<file path="config.mk">
export PLATFORM = asap7
export DESIGN_NAME = sb_deser_frame_ctrl
export DESIGN_NICKNAME = d
export VERILOG_FILES = /design/src/rtl/sb_deser_frame_ctrl.sv
export SDC_FILE = /design/constraint.sdc
export NUM_CORES = 1
export LEC_CHECK = 0
export ABC_AREA = 1
export BUFFER_PORTS_ARGS = -buffer_cell BUFx2_ASAP7_75t_R
export CAP_MARGIN = 20
export CELL_PAD_IN_SITES_DETAIL_PLACEMENT = 1
export CELL_PAD_IN_SITES_GLOBAL_PLACEMENT = 1
export CORE_ASPECT_RATIO = 0.5
export CORE_MARGIN = 1
export CORE_UTILIZATION = 35
export CORNER = WC
export DETAILED_ROUTE_END_ITERATION = 12
export GPL_ROUTABILITY_DRIVEN = 1
export HOLD_SLACK_MARGIN = 10.0
export PLACE_DENSITY_LB_ADDON = 0.1
export SYNTH_ARGS = -nofsm -noshare
export SYNTH_HDL_FRONTEND = slang
export SYNTH_SLANG_ARGS = --single-unit
</file>
<file path="constraint.sdc">
# times in ps, capacitances in fF
create_clock -name clk -period 930 [get_ports clk]
set_clock_uncertainty 5 [all_clocks]
set_input_delay 46.5 -clock clk [delete_from_list [all_inputs] [get_ports clk]]
set_output_delay 46.5 -clock clk [all_outputs]
set_load 3 [all_outputs]
</file>
<file path="src/rtl/sb_deser_frame_ctrl.sv">
// Sideband receive framing controller for the bus deserializer.
// It hunts the raw serial stream for the sync word and enables the
// deserializer on the bit that follows it. It then counts bit positions
// in lockstep with the deserializer, parses the length header, and forwards
// payload words through a single-register valid/ready output stage.
//
//   state   | meaning
//   --------+--------------------------------------------------------------
//   IDLE    | receive disabled, everything parked
//   HUNT    | shifting serial_in through the shadow register, seeking sync
//   LEN     | deserializer running, waiting for the length word
//   PAYLOAD | deserializer running, forwarding len payload words
module sb_deser_frame_ctrl #(
    parameter int                    DATA_WIDTH = 8,
    parameter logic [DATA_WIDTH-1:0] SYNC_WORD  = 8'hA5,
    parameter int                    MAX_LEN    = 16
) (
    input  logic                  clk,
    input  logic                  rst,
    input  logic                  ctrl_en,
    input  logic                  serial_in,
    output logic                  deser_enable,
    input  logic [DATA_WIDTH-1:0] deser_data,
    output logic [DATA_WIDTH-1:0] out_data,
    output logic                  out_valid,
    output logic                  out_last,
    input  logic                  out_ready,
    output logic                  frame_done,
    output logic                  err_len,
    output logic                  err_ovf,
    output logic                  busy
);

    localparam int CNT_W = (DATA_WIDTH > 1) ? $clog2(DATA_WIDTH) : 1;
    localparam logic [CNT_W-1:0]      CNT_LAST  = CNT_W'(DATA_WIDTH - 1);
    localparam logic [CNT_W-1:0]      CNT_ONE   = CNT_W'(1);
    localparam logic [DATA_WIDTH-1:0] MAX_LEN_W = DATA_WIDTH'(MAX_LEN);
    localparam logic [DATA_WIDTH-1:0] ONE_W     = DATA_WIDTH'(1);

    typedef enum logic [1:0] {IDLE, HUNT, LEN, PAYLOAD} state_t;

    state_t                state;
    state_t                state_nxt;
    logic [DATA_WIDTH-1:0] sh;
    logic [CNT_W-1:0]      bit_cnt;
    logic                  word_strobe;
    logic [DATA_WIDTH-1:0] len;
    logic [DATA_WIDTH-1:0] word_cnt;

    logic sync_hit;
    logic len_bad;
    logic last_word;
    logic load_word;

    assign sync_hit  = ({sh[DATA_WIDTH-2:0], serial_in} == SYNC_WORD);
    assign len_bad   = (deser_data == '0) || (deser_data > MAX_LEN_W);
    assign last_word = (word_cnt == (len - ONE_W));
    assign load_word = ctrl_en && (state == PAYLOAD) && word_strobe;

    // The deserializer runs exactly while a frame is being received, so
    // leaving LEN/PAYLOAD (or an async reset) stops it on the same edge and
    // it is cleared on the following one.
    assign busy         = (state == LEN) || (state == PAYLOAD);
    assign deser_enable = busy;

    // State register.
    always_ff @(posedge clk or posedge rst) begin
        if (rst) state <= IDLE;
        else     state <= state_nxt;
    end

    // Next-state decode.
    always_comb begin
        state_nxt = state;
        if (!ctrl_en) begin
            state_nxt = IDLE;
        end else begin
            case (state)
                IDLE:    state_nxt = HUNT;
                HUNT:    if (sync_hit) state_nxt = LEN;
                LEN:     if (word_strobe) state_nxt = len_bad ? HUNT : PAYLOAD;
                PAYLOAD: if (word_strobe && last_word) state_nxt = HUNT;
                default: state_nxt = IDLE;
            endcase
        end
    end

    // Shadow shifter, bit/word counters, header capture and output stage.
    always_ff @(posedge clk or posedge rst) begin
        if (rst) begin
            sh          <= '0;
            bit_cnt     <= '0;
            word_strobe <= 1'b0;
            len         <= '0;
            word_cnt    <= '0;
            out_data    <= '0;
            out_valid   <= 1'b0;
            out_last    <= 1'b0;
            frame_done  <= 1'b0;
            err_len     <= 1'b0;
            err_ovf     <= 1'b0;
        end else begin
            frame_done <= 1'b0;
            err_len    <= 1'b0;
            if (!ctrl_en) begin
                sh          <= '0;
                bit_cnt     <= '0;
                word_strobe <= 1'b0;
                word_cnt    <= '0;
                out_valid   <= 1'b0;
                out_last    <= 1'b0;
                err_ovf     <= 1'b0;
            end else begin
                case (state)
                    HUNT: begin
                        sh          <= {sh[DATA_WIDTH-2:0], serial_in};
                        bit_cnt     <= '0;
                        word_strobe <= 1'b0;
                    end
                    LEN, PAYLOAD: begin
                        // sh is held clear so the next hunt starts fresh and a
                        // sync pattern inside the payload is never seen.
                        sh          <= '0;
                        bit_cnt     <= (bit_cnt == CNT_LAST) ? '0 : bit_cnt + CNT_ONE;
                        word_strobe <= (bit_cnt == CNT_LAST);
                    end
                    default: begin
                        sh          <= '0;
                        bit_cnt     <= '0;
                        word_strobe <= 1'b0;
                    end
                endcase

                if ((state == LEN) && word_strobe) begin
                    len <= deser_data;
                    if (len_bad) err_len  <= 1'b1;
                    else         word_cnt <= '0;
                end

                // Single output register: the serial stream cannot stall, so a
                // word arriving while the previous one is still held replaces it.
                if (load_word) begin
                    out_data  <= deser_data;
                    out_valid <= 1'b1;
                    out_last  <= last_word;
                    word_cnt  <= word_cnt + ONE_W;
                    if (last_word) frame_done <= 1'b1;
                    if (out_valid && !out_ready) err_ovf <= 1'b1;
                end else if (out_valid && out_ready) begin
                    out_valid <= 1'b0;
                    out_last  <= 1'b0;
                end
            end
        end
    end

endmodule

</file>
=== Yosys cells after proc, flatten, opt, wreduce, memory -nomap -nowiden ===
Index checks and enable logic that the tools add are counted.

* Word-level logic and storage cells: 78
* Output and inout bits: 15
* Register bits after elaboration: 42

* Eq/ne operators: 14
* Magnitude comparators: 1
* Reductions and logical operators: 17
* $add $sub $neg: 3
* Mux-type cells: 31

{| class="wikitable"
|+ Operators with widths
! kind !! count
|-
| 8-bit 2-to-1 mux || 4
|-
| 1-bit 2-to-1 mux || 16
|-
| 7-bit 2-to-1 mux || 2
|-
| 2-bit 2-to-1 mux || 5
|-
| 3-bit 2-to-1 mux || 3
|-
| 8-bit by 1-bit adder with 8-bit output (second input constant) || 1
|-
| 8-bit equality test || 1
|-
| 8-bit equality test (second input constant) || 1
|-
| 8-bit by 5-bit > comparator with 1-bit output (second input constant) || 1
|-
| 8-bit zero test || 1
|-
| 2-bit one-hot mux with 4 select lines || 1
|-
| 2-bit AND reduction || 4
|-
| 8-bit by 1-bit subtractor with 8-bit output (second input constant) || 1
|-
| 1-bit logical AND || 6
|-
| 3-bit by 1-bit != test with 1-bit output (second input constant) || 2
|-
| 3-bit by 2-bit != test with 1-bit output (second input constant) || 2
|-
| 3-bit != test (second input constant) || 2
|-
| 2-bit equality test (second input constant) || 2
|-
| 2-bit by 1-bit != test with 1-bit output (second input constant) || 2
|-
| 3-bit by 1-bit adder with 3-bit output (second input constant) || 1
|-
| 3-bit equality test (second input constant) || 1
|-
| 3-bit AND reduction || 1
|-
| 2-bit by 1-bit equality test with 1-bit output (second input constant) || 1
|-
| 2-bit zero test || 1
|-
| 3 further kinds || 4
|}

=== Depth between registers and ports, before layout ===
Gate-level depths: netlist (run 1).

* Depth in word-level cells: 6
* Mapped depth: 11
* Mapped depth without buffers: 10

=== Worst setup path after synthesis (run 1) ===
No wires, ideal clock.

* Kind: flip-flop to flip-flop
* From: reg len[2]
* To: reg state[0]
* Path slack: 490.3 ps
* Buffers on the path: 0
* Setup time: 36.9 ps
* Stages on the path, launching flop included: 10
* Arrival time: 397.8 ps
* Data required time: 888.1 ps
* Cells stage by stage: DFFASRHQNx1 -> NAND2x2 -> NOR2x2 -> AOI21x1 -> NOR2x1 -> XOR2x2 -> NOR2x1 -> NAND2x1 -> AOI21x1 -> AOI21x1

* Longest elaborated chain between the ends: 5

{| class="wikitable"
|+ RTL lines
! element !! RTL line !! RTL
|-
| from (decl) || 47 || <nowiki>logic [DATA_WIDTH-1:0] len;</nowiki>
|-
| from (signal assigned) || 135 || <nowiki>len <= deser_data;</nowiki>
|-
| 8-bit by 1-bit subtractor with 8-bit output || 57 || <nowiki>assign last_word = (word_cnt == (len - ONE_W));</nowiki>
|-
| 8-bit equality test || 57 ||
|-
| 1-bit logical AND || 82 || <nowiki>PAYLOAD: if (word_strobe && last_word) state_nxt = HUNT;</nowiki>
|-
| 3-bit by 2-bit != test with 1-bit output (no source line) || n/a ||
|-
| 3-bit AND reduction (no source line) || n/a ||
|-
| to (signal assigned) || 69 || <nowiki>else state <= state_nxt;</nowiki>
|-
| to (decl) || 42 || <nowiki>state_t state;</nowiki>
|}

Every way passes these cells.
A chain may end at the register's enable or synchronous reset.

=== Final worst setup path (run 1) ===
* From: reg len[0]
* To: reg state[0]

The elaborated chain is that of the path after synthesis.

==> flow_metrics.py, run 1 <==
metrics = {
    "clocking": {
        "clk_pin_slew_worst_paths_ps": 39,
        "clockRootBuffer": "BUFx4",
        "cts_sinks": 42,
        "htreeDepth": 2,
        "cts_buffer_depth": 2,
        "cts_buffers": 5,
        "cts_tree": "done",
        "cts-resized-gates": 0,
        "clock_latency_ps": 83,
    },
    "run": {
        "maxCapViolations": 0,
    },
    "worst_setup_path": {
        "crit_chain": "NAND2x2 -> NOR2x2 -> AOI21x1 -> NOR2x1 -> XOR2x2 -> NOR2x1 -> NAND2x1 -> AOI21x1 -> AOI21x1",
        "start_kind": "register",
        "critPathMaxFanout": 6,
        "critPathTopFamily": "simple AND/OR/NAND/NOR gates",
        "critPathSlowestCell": "DFFASRHQNx1",
        "max_stage_delay_ps": 143,
        "endpoint_kind": "register",
        "cpMostUsedCell": "AOI21x1",
        "worstPathRequired_ps": 980,
        "crit_type": "reg2reg",
        "critPathBufInv": 0,
        "crit_arrival_ps": 547,
        "rrSetupSlack_ps": 432,
    },
    "timing": {
        "min_period_ps": 498,
        "tns_ps": 0,
        "setup_viol": 0,
        "hold_viol": 0,
        "max_freq_mhz": 2010,
        "finalCritPeriodShare_pct": 53.5,
        "slew_headroom_pct": 28.4,
        "tightest_slew_ps": 229,
        "rsz0062_at_grt": "no",
        "timing.final.max_slew_violations": 0,
        "timing.hold.ws_ps": 15.7,
    },
    "route": {
        "drtAntennaViolNets": 0,
        "vias": 2467,
        "drt-total-wl_um": 724,
        "drt_iter0_markers": 51,
        "vias_per_cell": 6.18,
        "wire_per_inst_um": 1.81,
        "drc": 0,
        "first_pass_iters": 3,
    },
    "finish": {
        "diodes": 0,
        "nets": 359,
        "final_cell_mix": "INVx1 (45), BUFx2 (44), DFFASRHQNx1 (42), TIEHIx1 (42), NOR2x1 (40)",
        "drive_gt1_share_pct": 22.8,
        "layout_commonest_cell": "INVx1",
        "nFillCells": 662,
        "final_cell_area_um2": 42.1,
        "syn2layout_area_growth_pct": 18.2,
    },
    "pwr": {
        "powerDensity_nw_per_um2": 1810,
        "leakagePower_nw": 423,
        "power_frac_comb_pct": 21.0,
        "power.internal_uw": 49.3,
        "power.switching_uw": 26.5,
        "p_sw_share_pct": 34.8,
        "vdd_drop_max_mv": 0.662,
        "clockPowerShare_pct": 35.4,
        "p_seq_share_pct": 43.6,
    },
    "die": {
        "die_y_um": 9.13,
        "die_x_um": 16.3,
        "core-area_um2": 99.7,
        "initial_core_util_pct": 35.7,
        "num_rows": 26,
        "num_io_pins": 28,
        "dieArea_um2": 149,
    },
    "synth": {
        "syn-instance-count": 265,
        "yosysUniqueCellTypes": 26,
        "yosysSeqAreaShare_pct": 44.7,
        "syn_area_per_cell_um2": 0.134,
        "ys_warn_count": 1,
        "ys_seq_elements": 42,
        "synth.cell_area_um2": 35.6,
    },
    "grt": {
        "overflow": 0,
        "grt_usage_pct": 6.25,
        "grt_max_degree": 24,
        "grt_pass1_vias": 2375,
        "grt_first_pass_wirelength_um": 1180,
    },
    "placement": {
        "io_buffers": 27,
        "dpl_cell_area_um2": 40.2,
        "dp_hpwl_um": 577,
        "routabilityCongestion": 0.533,
    },
    "run_status": {
        "outcome": "complete, no violations",
    },
    "worst_hold_path": {
        "hp-class": "in2reg",
    },
}
==> state kept, by name (all words and copies together) (netlist names) <==
signal,count
bit_cnt,3
err_len,1
err_ovf,1
frame_done,1
len,8
out_data,8
out_last,1
out_valid,1
sh,7
state,2
word_cnt,8
word_strobe,1
==> per-layer routing <==
metal  global-route usage (%)  vias to the layer above  wire [um]
M7                          0                        -          0
M1                          -                      955          -
M6                          0                        0          0
M4                       2.44                       26         42
M3                       11.8                       79        337
M5                       1.30                        0         20
M2                       15.0                     1407        323
==> Yosys cell counts (all sizes together) <==
cell | number | area share, %
TIEHI | 1 | 0.12
OR2 | 1 | 0.25
OR4 | 2 | 0.57
NAND3 | 3 | 1.4
INV | 46 | 5.6
AND2 | 5 | 1.2
XOR2 | 5 | 2.3
NOR2 | 43 | 11
AOI21 | 11 | 3.6
AND3 | 19 | 4.7
OR3 | 3 | 0.74
XNOR2 | 2 | 0.90
AO21 | 30 | 7.4
AO32 | 1 | 0.33
OAI21 | 9 | 2.9
BUF | 10 | 2.5
DFFASRHQN | 42 | 45
OA21 | 5 | 1.4
AO22 | 3 | 1.1
NAND2 | 20 | 5.6
OA211 | 1 | 0.33
NOR3 | 3 | 1.4
==> stage by stage <==
stage	utilization (%)	worst slack, ps	cells	power [mW]
2_1_floorplan	-	490	306	0.0459
3_3_place_gp	40.3	441	377	0.0493
3_5_place_dp	40.3	435	377	0.0495
4_1_cts	42.2	432	399	0.0772
5_1_grt	42.2	406	399	0.0796
6_report	42.2	432	399	0.0763
==> final timing paths <==
path | start | to | depth (start not counted)
min in group asynchronous | rst | sh[2]$_DFF_PP0_ | 4
min | ctrl_en | bit_cnt[0]$_DFF_PP0_ | 3
max reg2reg | len[0]$_DFFE_PP0P_ | state[0]$_DFFE_PP0P_ | 9
min reg2reg | sh[1]$_DFF_PP0_ | sh[2]$_DFF_PP0_ | 1
max | len[0]$_DFFE_PP0P_ | state[0]$_DFFE_PP0P_ | 9
max in group asynchronous | rst | word_cnt[3]$_DFFE_PP0P_ | 5
==> area by class of cell <==
| class | count | area, um^2 | area share, % |
|---|---|---|---|
| clock buffers | 7 | 0.787 | 1.87 |
| clock inverters | 1 | 0.102 | 0.242 |
| inverters | 46 | 2.03 | 4.81 |
| multi-input cells | 166 | 16.8 | 39.8 |
| flip-flops and latches | 42 | 15.9 | 37.8 |
| well taps | 52 | 1.52 | 3.60 |
| tie cells | 42 | 1.84 | 4.36 |
| repair buffers | 43 | 3.13 | 7.45 |
==> worst reg2reg max path, stage by stage, from the launching register on <==
cell and delay [ps]:
DFFASRHQNx1 143, NAND2x2 71, NOR2x2 49, AOI21x1 27, NOR2x1 22, XOR2x2 63, NOR2x1 22, NAND2x1 22
AOI21x1 23, AOI21x1 23
==> what timing repair did <==
| item | 4_1_cts | 5_1_grt |
|---|---|---|
| setup buffers | 0 | 0 |
| hold endpoints to repair | 40 | 0 |
| hold buffers | 14 | 0 |
==> power groups by stage <==
stage / Clock [mW] / Sequential, mW / Combinational [mW]
final: 0.0270 / 0.0332 / 0.0160
after floorplan: 0 / 0.0339 / 0.0121
after global routing: 0.0291 / 0.0334 / 0.0170
after global placement: 0 / 0.0341 / 0.0152
after CTS: 0.0278 / 0.0333 / 0.0161
after detailed placement: 0 / 0.0341 / 0.0154
==> cell families (layout without fill, tap and decap cells) <==
logic type / count (synthesis) / in the layout / share of synthesized area (%)
xor+xnor: 7 / 7 / 3.15
buf+inv: 56 / 97 / 8.10
other cells: 1 / 42 / 0.123
compound gates: 60 / 60 / 17.1
flops: 42 / 42 / 44.7
simple gates: 99 / 99 / 26.8
Note: power is estimated with default switching activity, not from simulation.
==> run 2, diff against run 1 <==
ABC_AREA = 0   (was 1)
clock period = 439 ps   (was 930 ps; I/O delays follow)
==> run 2 against run 1 <==
Clock power is 77% higher. Cell count is 4.0% lower. Fmax is 13% higher. Die area is 7.2% lower. Hold slack worse by 2.0 ps. Worst setup slack worse by 430 ps. Global-route usage is 0.062 points lower. The flow now finishes with violations (negative setup slack). Count of clock-buffer cells in the layout is 1 lower. Sequential cell count stayed put. First-iteration DRC count is 43% higher. Via count is 3.3% lower. Utilization is 5.2 points higher.
==> flow_metrics.py, run 2 <==
metrics = {
    "worst_setup_path": {
        "critPathTopFamily": "simple AND/OR/NAND/NOR gates",
        "critPathBufInv": 1,
        "reg2reg_depth": 7,
        "path_depth": 7,
        "crit_arrival_ps": 493,
        "critPathSlowestCell": "DFFASRHQNx1",
        "start_kind": "register",
        "crit_chain": "BUFx6f -> XNOR2x2 -> AND3x1 -> OA31x2 -> AND5x2 -> AND3x4 -> AO21x2",
        "critPathMaxFanout": 5,
        "crit_type": "reg2reg",
        "worstPathRequired_ps": 491,
        "endpoint_kind": "register",
        "max_stage_delay_ps": 114,
    },
    "pwr": {
        "powerDensity_nw_per_um2": 4450,
        "total_power_uw": 186,
        "power_frac_comb_pct": 33.3,
        "p_sw_share_pct": 36.4,
        "power.internal_uw": 118,
        "p_seq_share_pct": 40.9,
        "clockPowerShare_pct": 25.8,
        "vdd_drop_max_mv": 1.38,
        "power.switching_uw": 67.6,
        "leakagePower_nw": 409,
    },
    "clocking": {
        "clock_latency_ps": 83,
        "cts_buffer_depth": 2,
        "cts_sinks": 42,
        "htreeDepth": 2,
        "cts_buffers": 5,
        "clockRootBuffer": "BUFx4",
        "cts_tree": "done",
        "clk_pin_slew_worst_paths_ps": 37,
    },
    "grt": {
        "grt_first_pass_wirelength_um": 1080,
        "grt_usage_pct": 6.19,
        "overflow": 0,
        "grt_pass1_vias": 2360,
        "grt_max_degree": 24,
    },
    "finish": {
        "diodes": 0,
        "final_cell_mix": "BUFx2 (78), DFFASRHQNx1 (42), TIEHIx1 (42), INVx1 (27), OA21x2 (23)",
        "syn2layout_area_growth_pct": 28.1,
        "layout_commonest_cell": "BUFx2",
        "nets": 348,
        "top_regs": "len: 8 flops, out_data: 8 flops, word_cnt: 8 flops",
        "drive_gt1_share_pct": 43.9,
    },
    "synth": {
        "yosysSeqAreaShare_pct": 48.9,
        "ys_top_cells_by_area": "DFFASRHQNx1 (49%), OA21x2 (7.2%), OR3x1 (5.1%)",
        "synth_top_area_share_pct": 48.9,
        "synth_top_flop_cell": "DFFASRHQNx1",
        "ys_seq_elements": 42,
        "synth.cell_area_um2": 32.5,
        "ys_warn_count": 1,
        "yosys.area.top_type": "DFFASRHQNx1",
        "yosysMostFrequentCell": "DFFASRHQNx1",
        "yosys-top-cells-count": "DFFASRHQNx1 (42), INVx1 (28), OA21x2 (23), OR3x1 (19), NAND2x1 (12)",
        "yosysUniqueCellTypes": 34,
        "syn-instance-count": 217,
        "syn_area_per_cell_um2": 0.150,
        "synth-async-reset-ratio_pct": 100,
    },
    "timing": {
        "max_freq_mhz": 2270,
        "setup_ws_ps": -1.97,
        "min_period_ps": 441,
        "setup_viol": 1,
        "rsz0062_at_grt": "yes",
        "finalCritPeriodShare_pct": 100,
        "tightest_slew_ps": 141,
        "timing.final.max_slew_violations": 0,
        "slew_headroom_pct": 55.9,
        "hold_viol": 0,
    },
    "route": {
        "highest-signal-layer": "M5",
        "drt-total-wl_um": 661,
        "route.m3.wl_um": 313,
        "drt_iter0_markers": 73,
        "first_pass_iters": 2,
        "drtAntennaViolNets": 0,
        "drc": 0,
        "vias": 2385,
        "dr_wl_m4_um": 38,
        "wire_per_inst_um": 1.73,
        "vias_per_cell": 6.23,
        "drt-m2-wl_um": 287,
    },
    "die": {
        "die_y_um": 8.82,
        "dieArea_um2": 138,
        "core-area_um2": 87.8,
        "initial_core_util_pct": 37.0,
        "die_x_um": 15.6,
        "num_rows": 24,
        "num_io_pins": 28,
    },
    "run": {
        "maxCapViolations": 0,
    },
    "placement": {
        "io_buffers": 27,
        "routabilityCongestion": 0.522,
        "dp_hpwl_um": 490,
        "place_ws_ps": -9.41,
    },
    "run_status": {
        "outcome": "finished, violations left",
        "violations": "negative setup slack",
    },
    "worst_hold_path": {
        "hp-class": "in2async",
    },
}
==> run 2: changes by cell type after synthesis, moves of 7 or more <==
cell and delta:
OA21x2 +18, AND3x1 -12, INVx1 -18, AO21x1 -20, NOR2x1 -32, OR3x1 +16, AOI21x1 -9, OR2x2 +7
==> run 2: worst register-to-register path, stage by stage (launching register included) <==
cell         delay [ps]
DFFASRHQNx1         114
BUFx6f               41
XNOR2x2              43
AND3x1               40
OA31x2               41
AND5x2               64
AND3x4               43
AO21x2               24
==> run 2: through the flow <==
step | cell area [um^2] | setup TNS [ps] | instances | hold slack [ps] | utilization, %
2_1_floorplan | 34.3 | 0 | 258 | 17.6 | -
3_3_place_gp | 38.4 | -1.18 | 343 | 52.7 | 43.7
3_5_place_dp | 38.4 | -9.41 | 343 | 52.1 | 43.7
4_1_cts | 41.3 | -6.26 | 378 | 12.5 | 47.0
5_1_grt | 41.7 | -22.9 | 383 | 15.1 | 47.4
6_report | 41.7 | -1.97 | 383 | 13.8 | 47.4
==> run 2: cells by family after synthesis <==
kind of cell / share of synthesized area, %
flip-flops: 48.9
AO/OA/AOI/OAI: 16.9
AND/OR/NAND/NOR: 20.7
XOR/XNOR: 5.96
other: 0.134
buffers and inverters: 7.31
==> run 2: layout make-up <==
cell class | count | area [um^2]
tap | 48 | 1.40
sequential | 42 | 15.9
multi-input combinational | 133 | 14.4
timing repair buffer | 82 | 6.17
fill | 578 | 46.2
clock buffer | 6 | 0.583
inverter | 29 | 1.31
tie | 42 | 1.84
clock inverter | 1 | 0.0875
==> run 2: worst paths after layout <==
kind / start / to / slack [ps]
max: len[1]$_DFFE_PP0P_ / out_last$_DFFE_PP0P_ / -2
max reg2reg: len[1]$_DFFE_PP0P_ / out_last$_DFFE_PP0P_ / -2
min reg2reg: sh[2]$_DFF_PP0_ / sh[3]$_DFF_PP0_ / 81
min: rst / out_data[4]$_DFFE_PP0P_ / 14
min in group clk: deser_data[5] / len[5]$_DFFE_PP0P_ / 20
max in group asynchronous: rst / sh[2]$_DFF_PP0_ / 281
==> run 2: metal layers <==
metal | vias up | GRT usage, %
M6 | 0 | 0
M3 | 85 | 11.7
M5 | 0 | 1.89
M7 | - | 0
M2 | 1357 | 14.3
M4 | 26 | 2.34
M1 | 917 | -
==> run 2: what timing repair did <==
item	in CTS	in global routing
hold endpoints to repair	42	0
gates resized for setup	2	0
hold buffers	27	0
pin swaps	5	5
setup buffers	1	5
setup endpoints to repair	2	4
==> run 2: power by group through the flow <==
stage	Sequential, mW	Clock [mW]	Combinational [mW]
after global routing	0.0765	0.0512	0.0651
final	0.0760	0.0479	0.0618
after global placement	0.0776	0	0.0580
after detailed placement	0.0778	0	0.0583
after floorplan	0.0772	0	0.0469
after CTS	0.0760	0.0492	0.0620
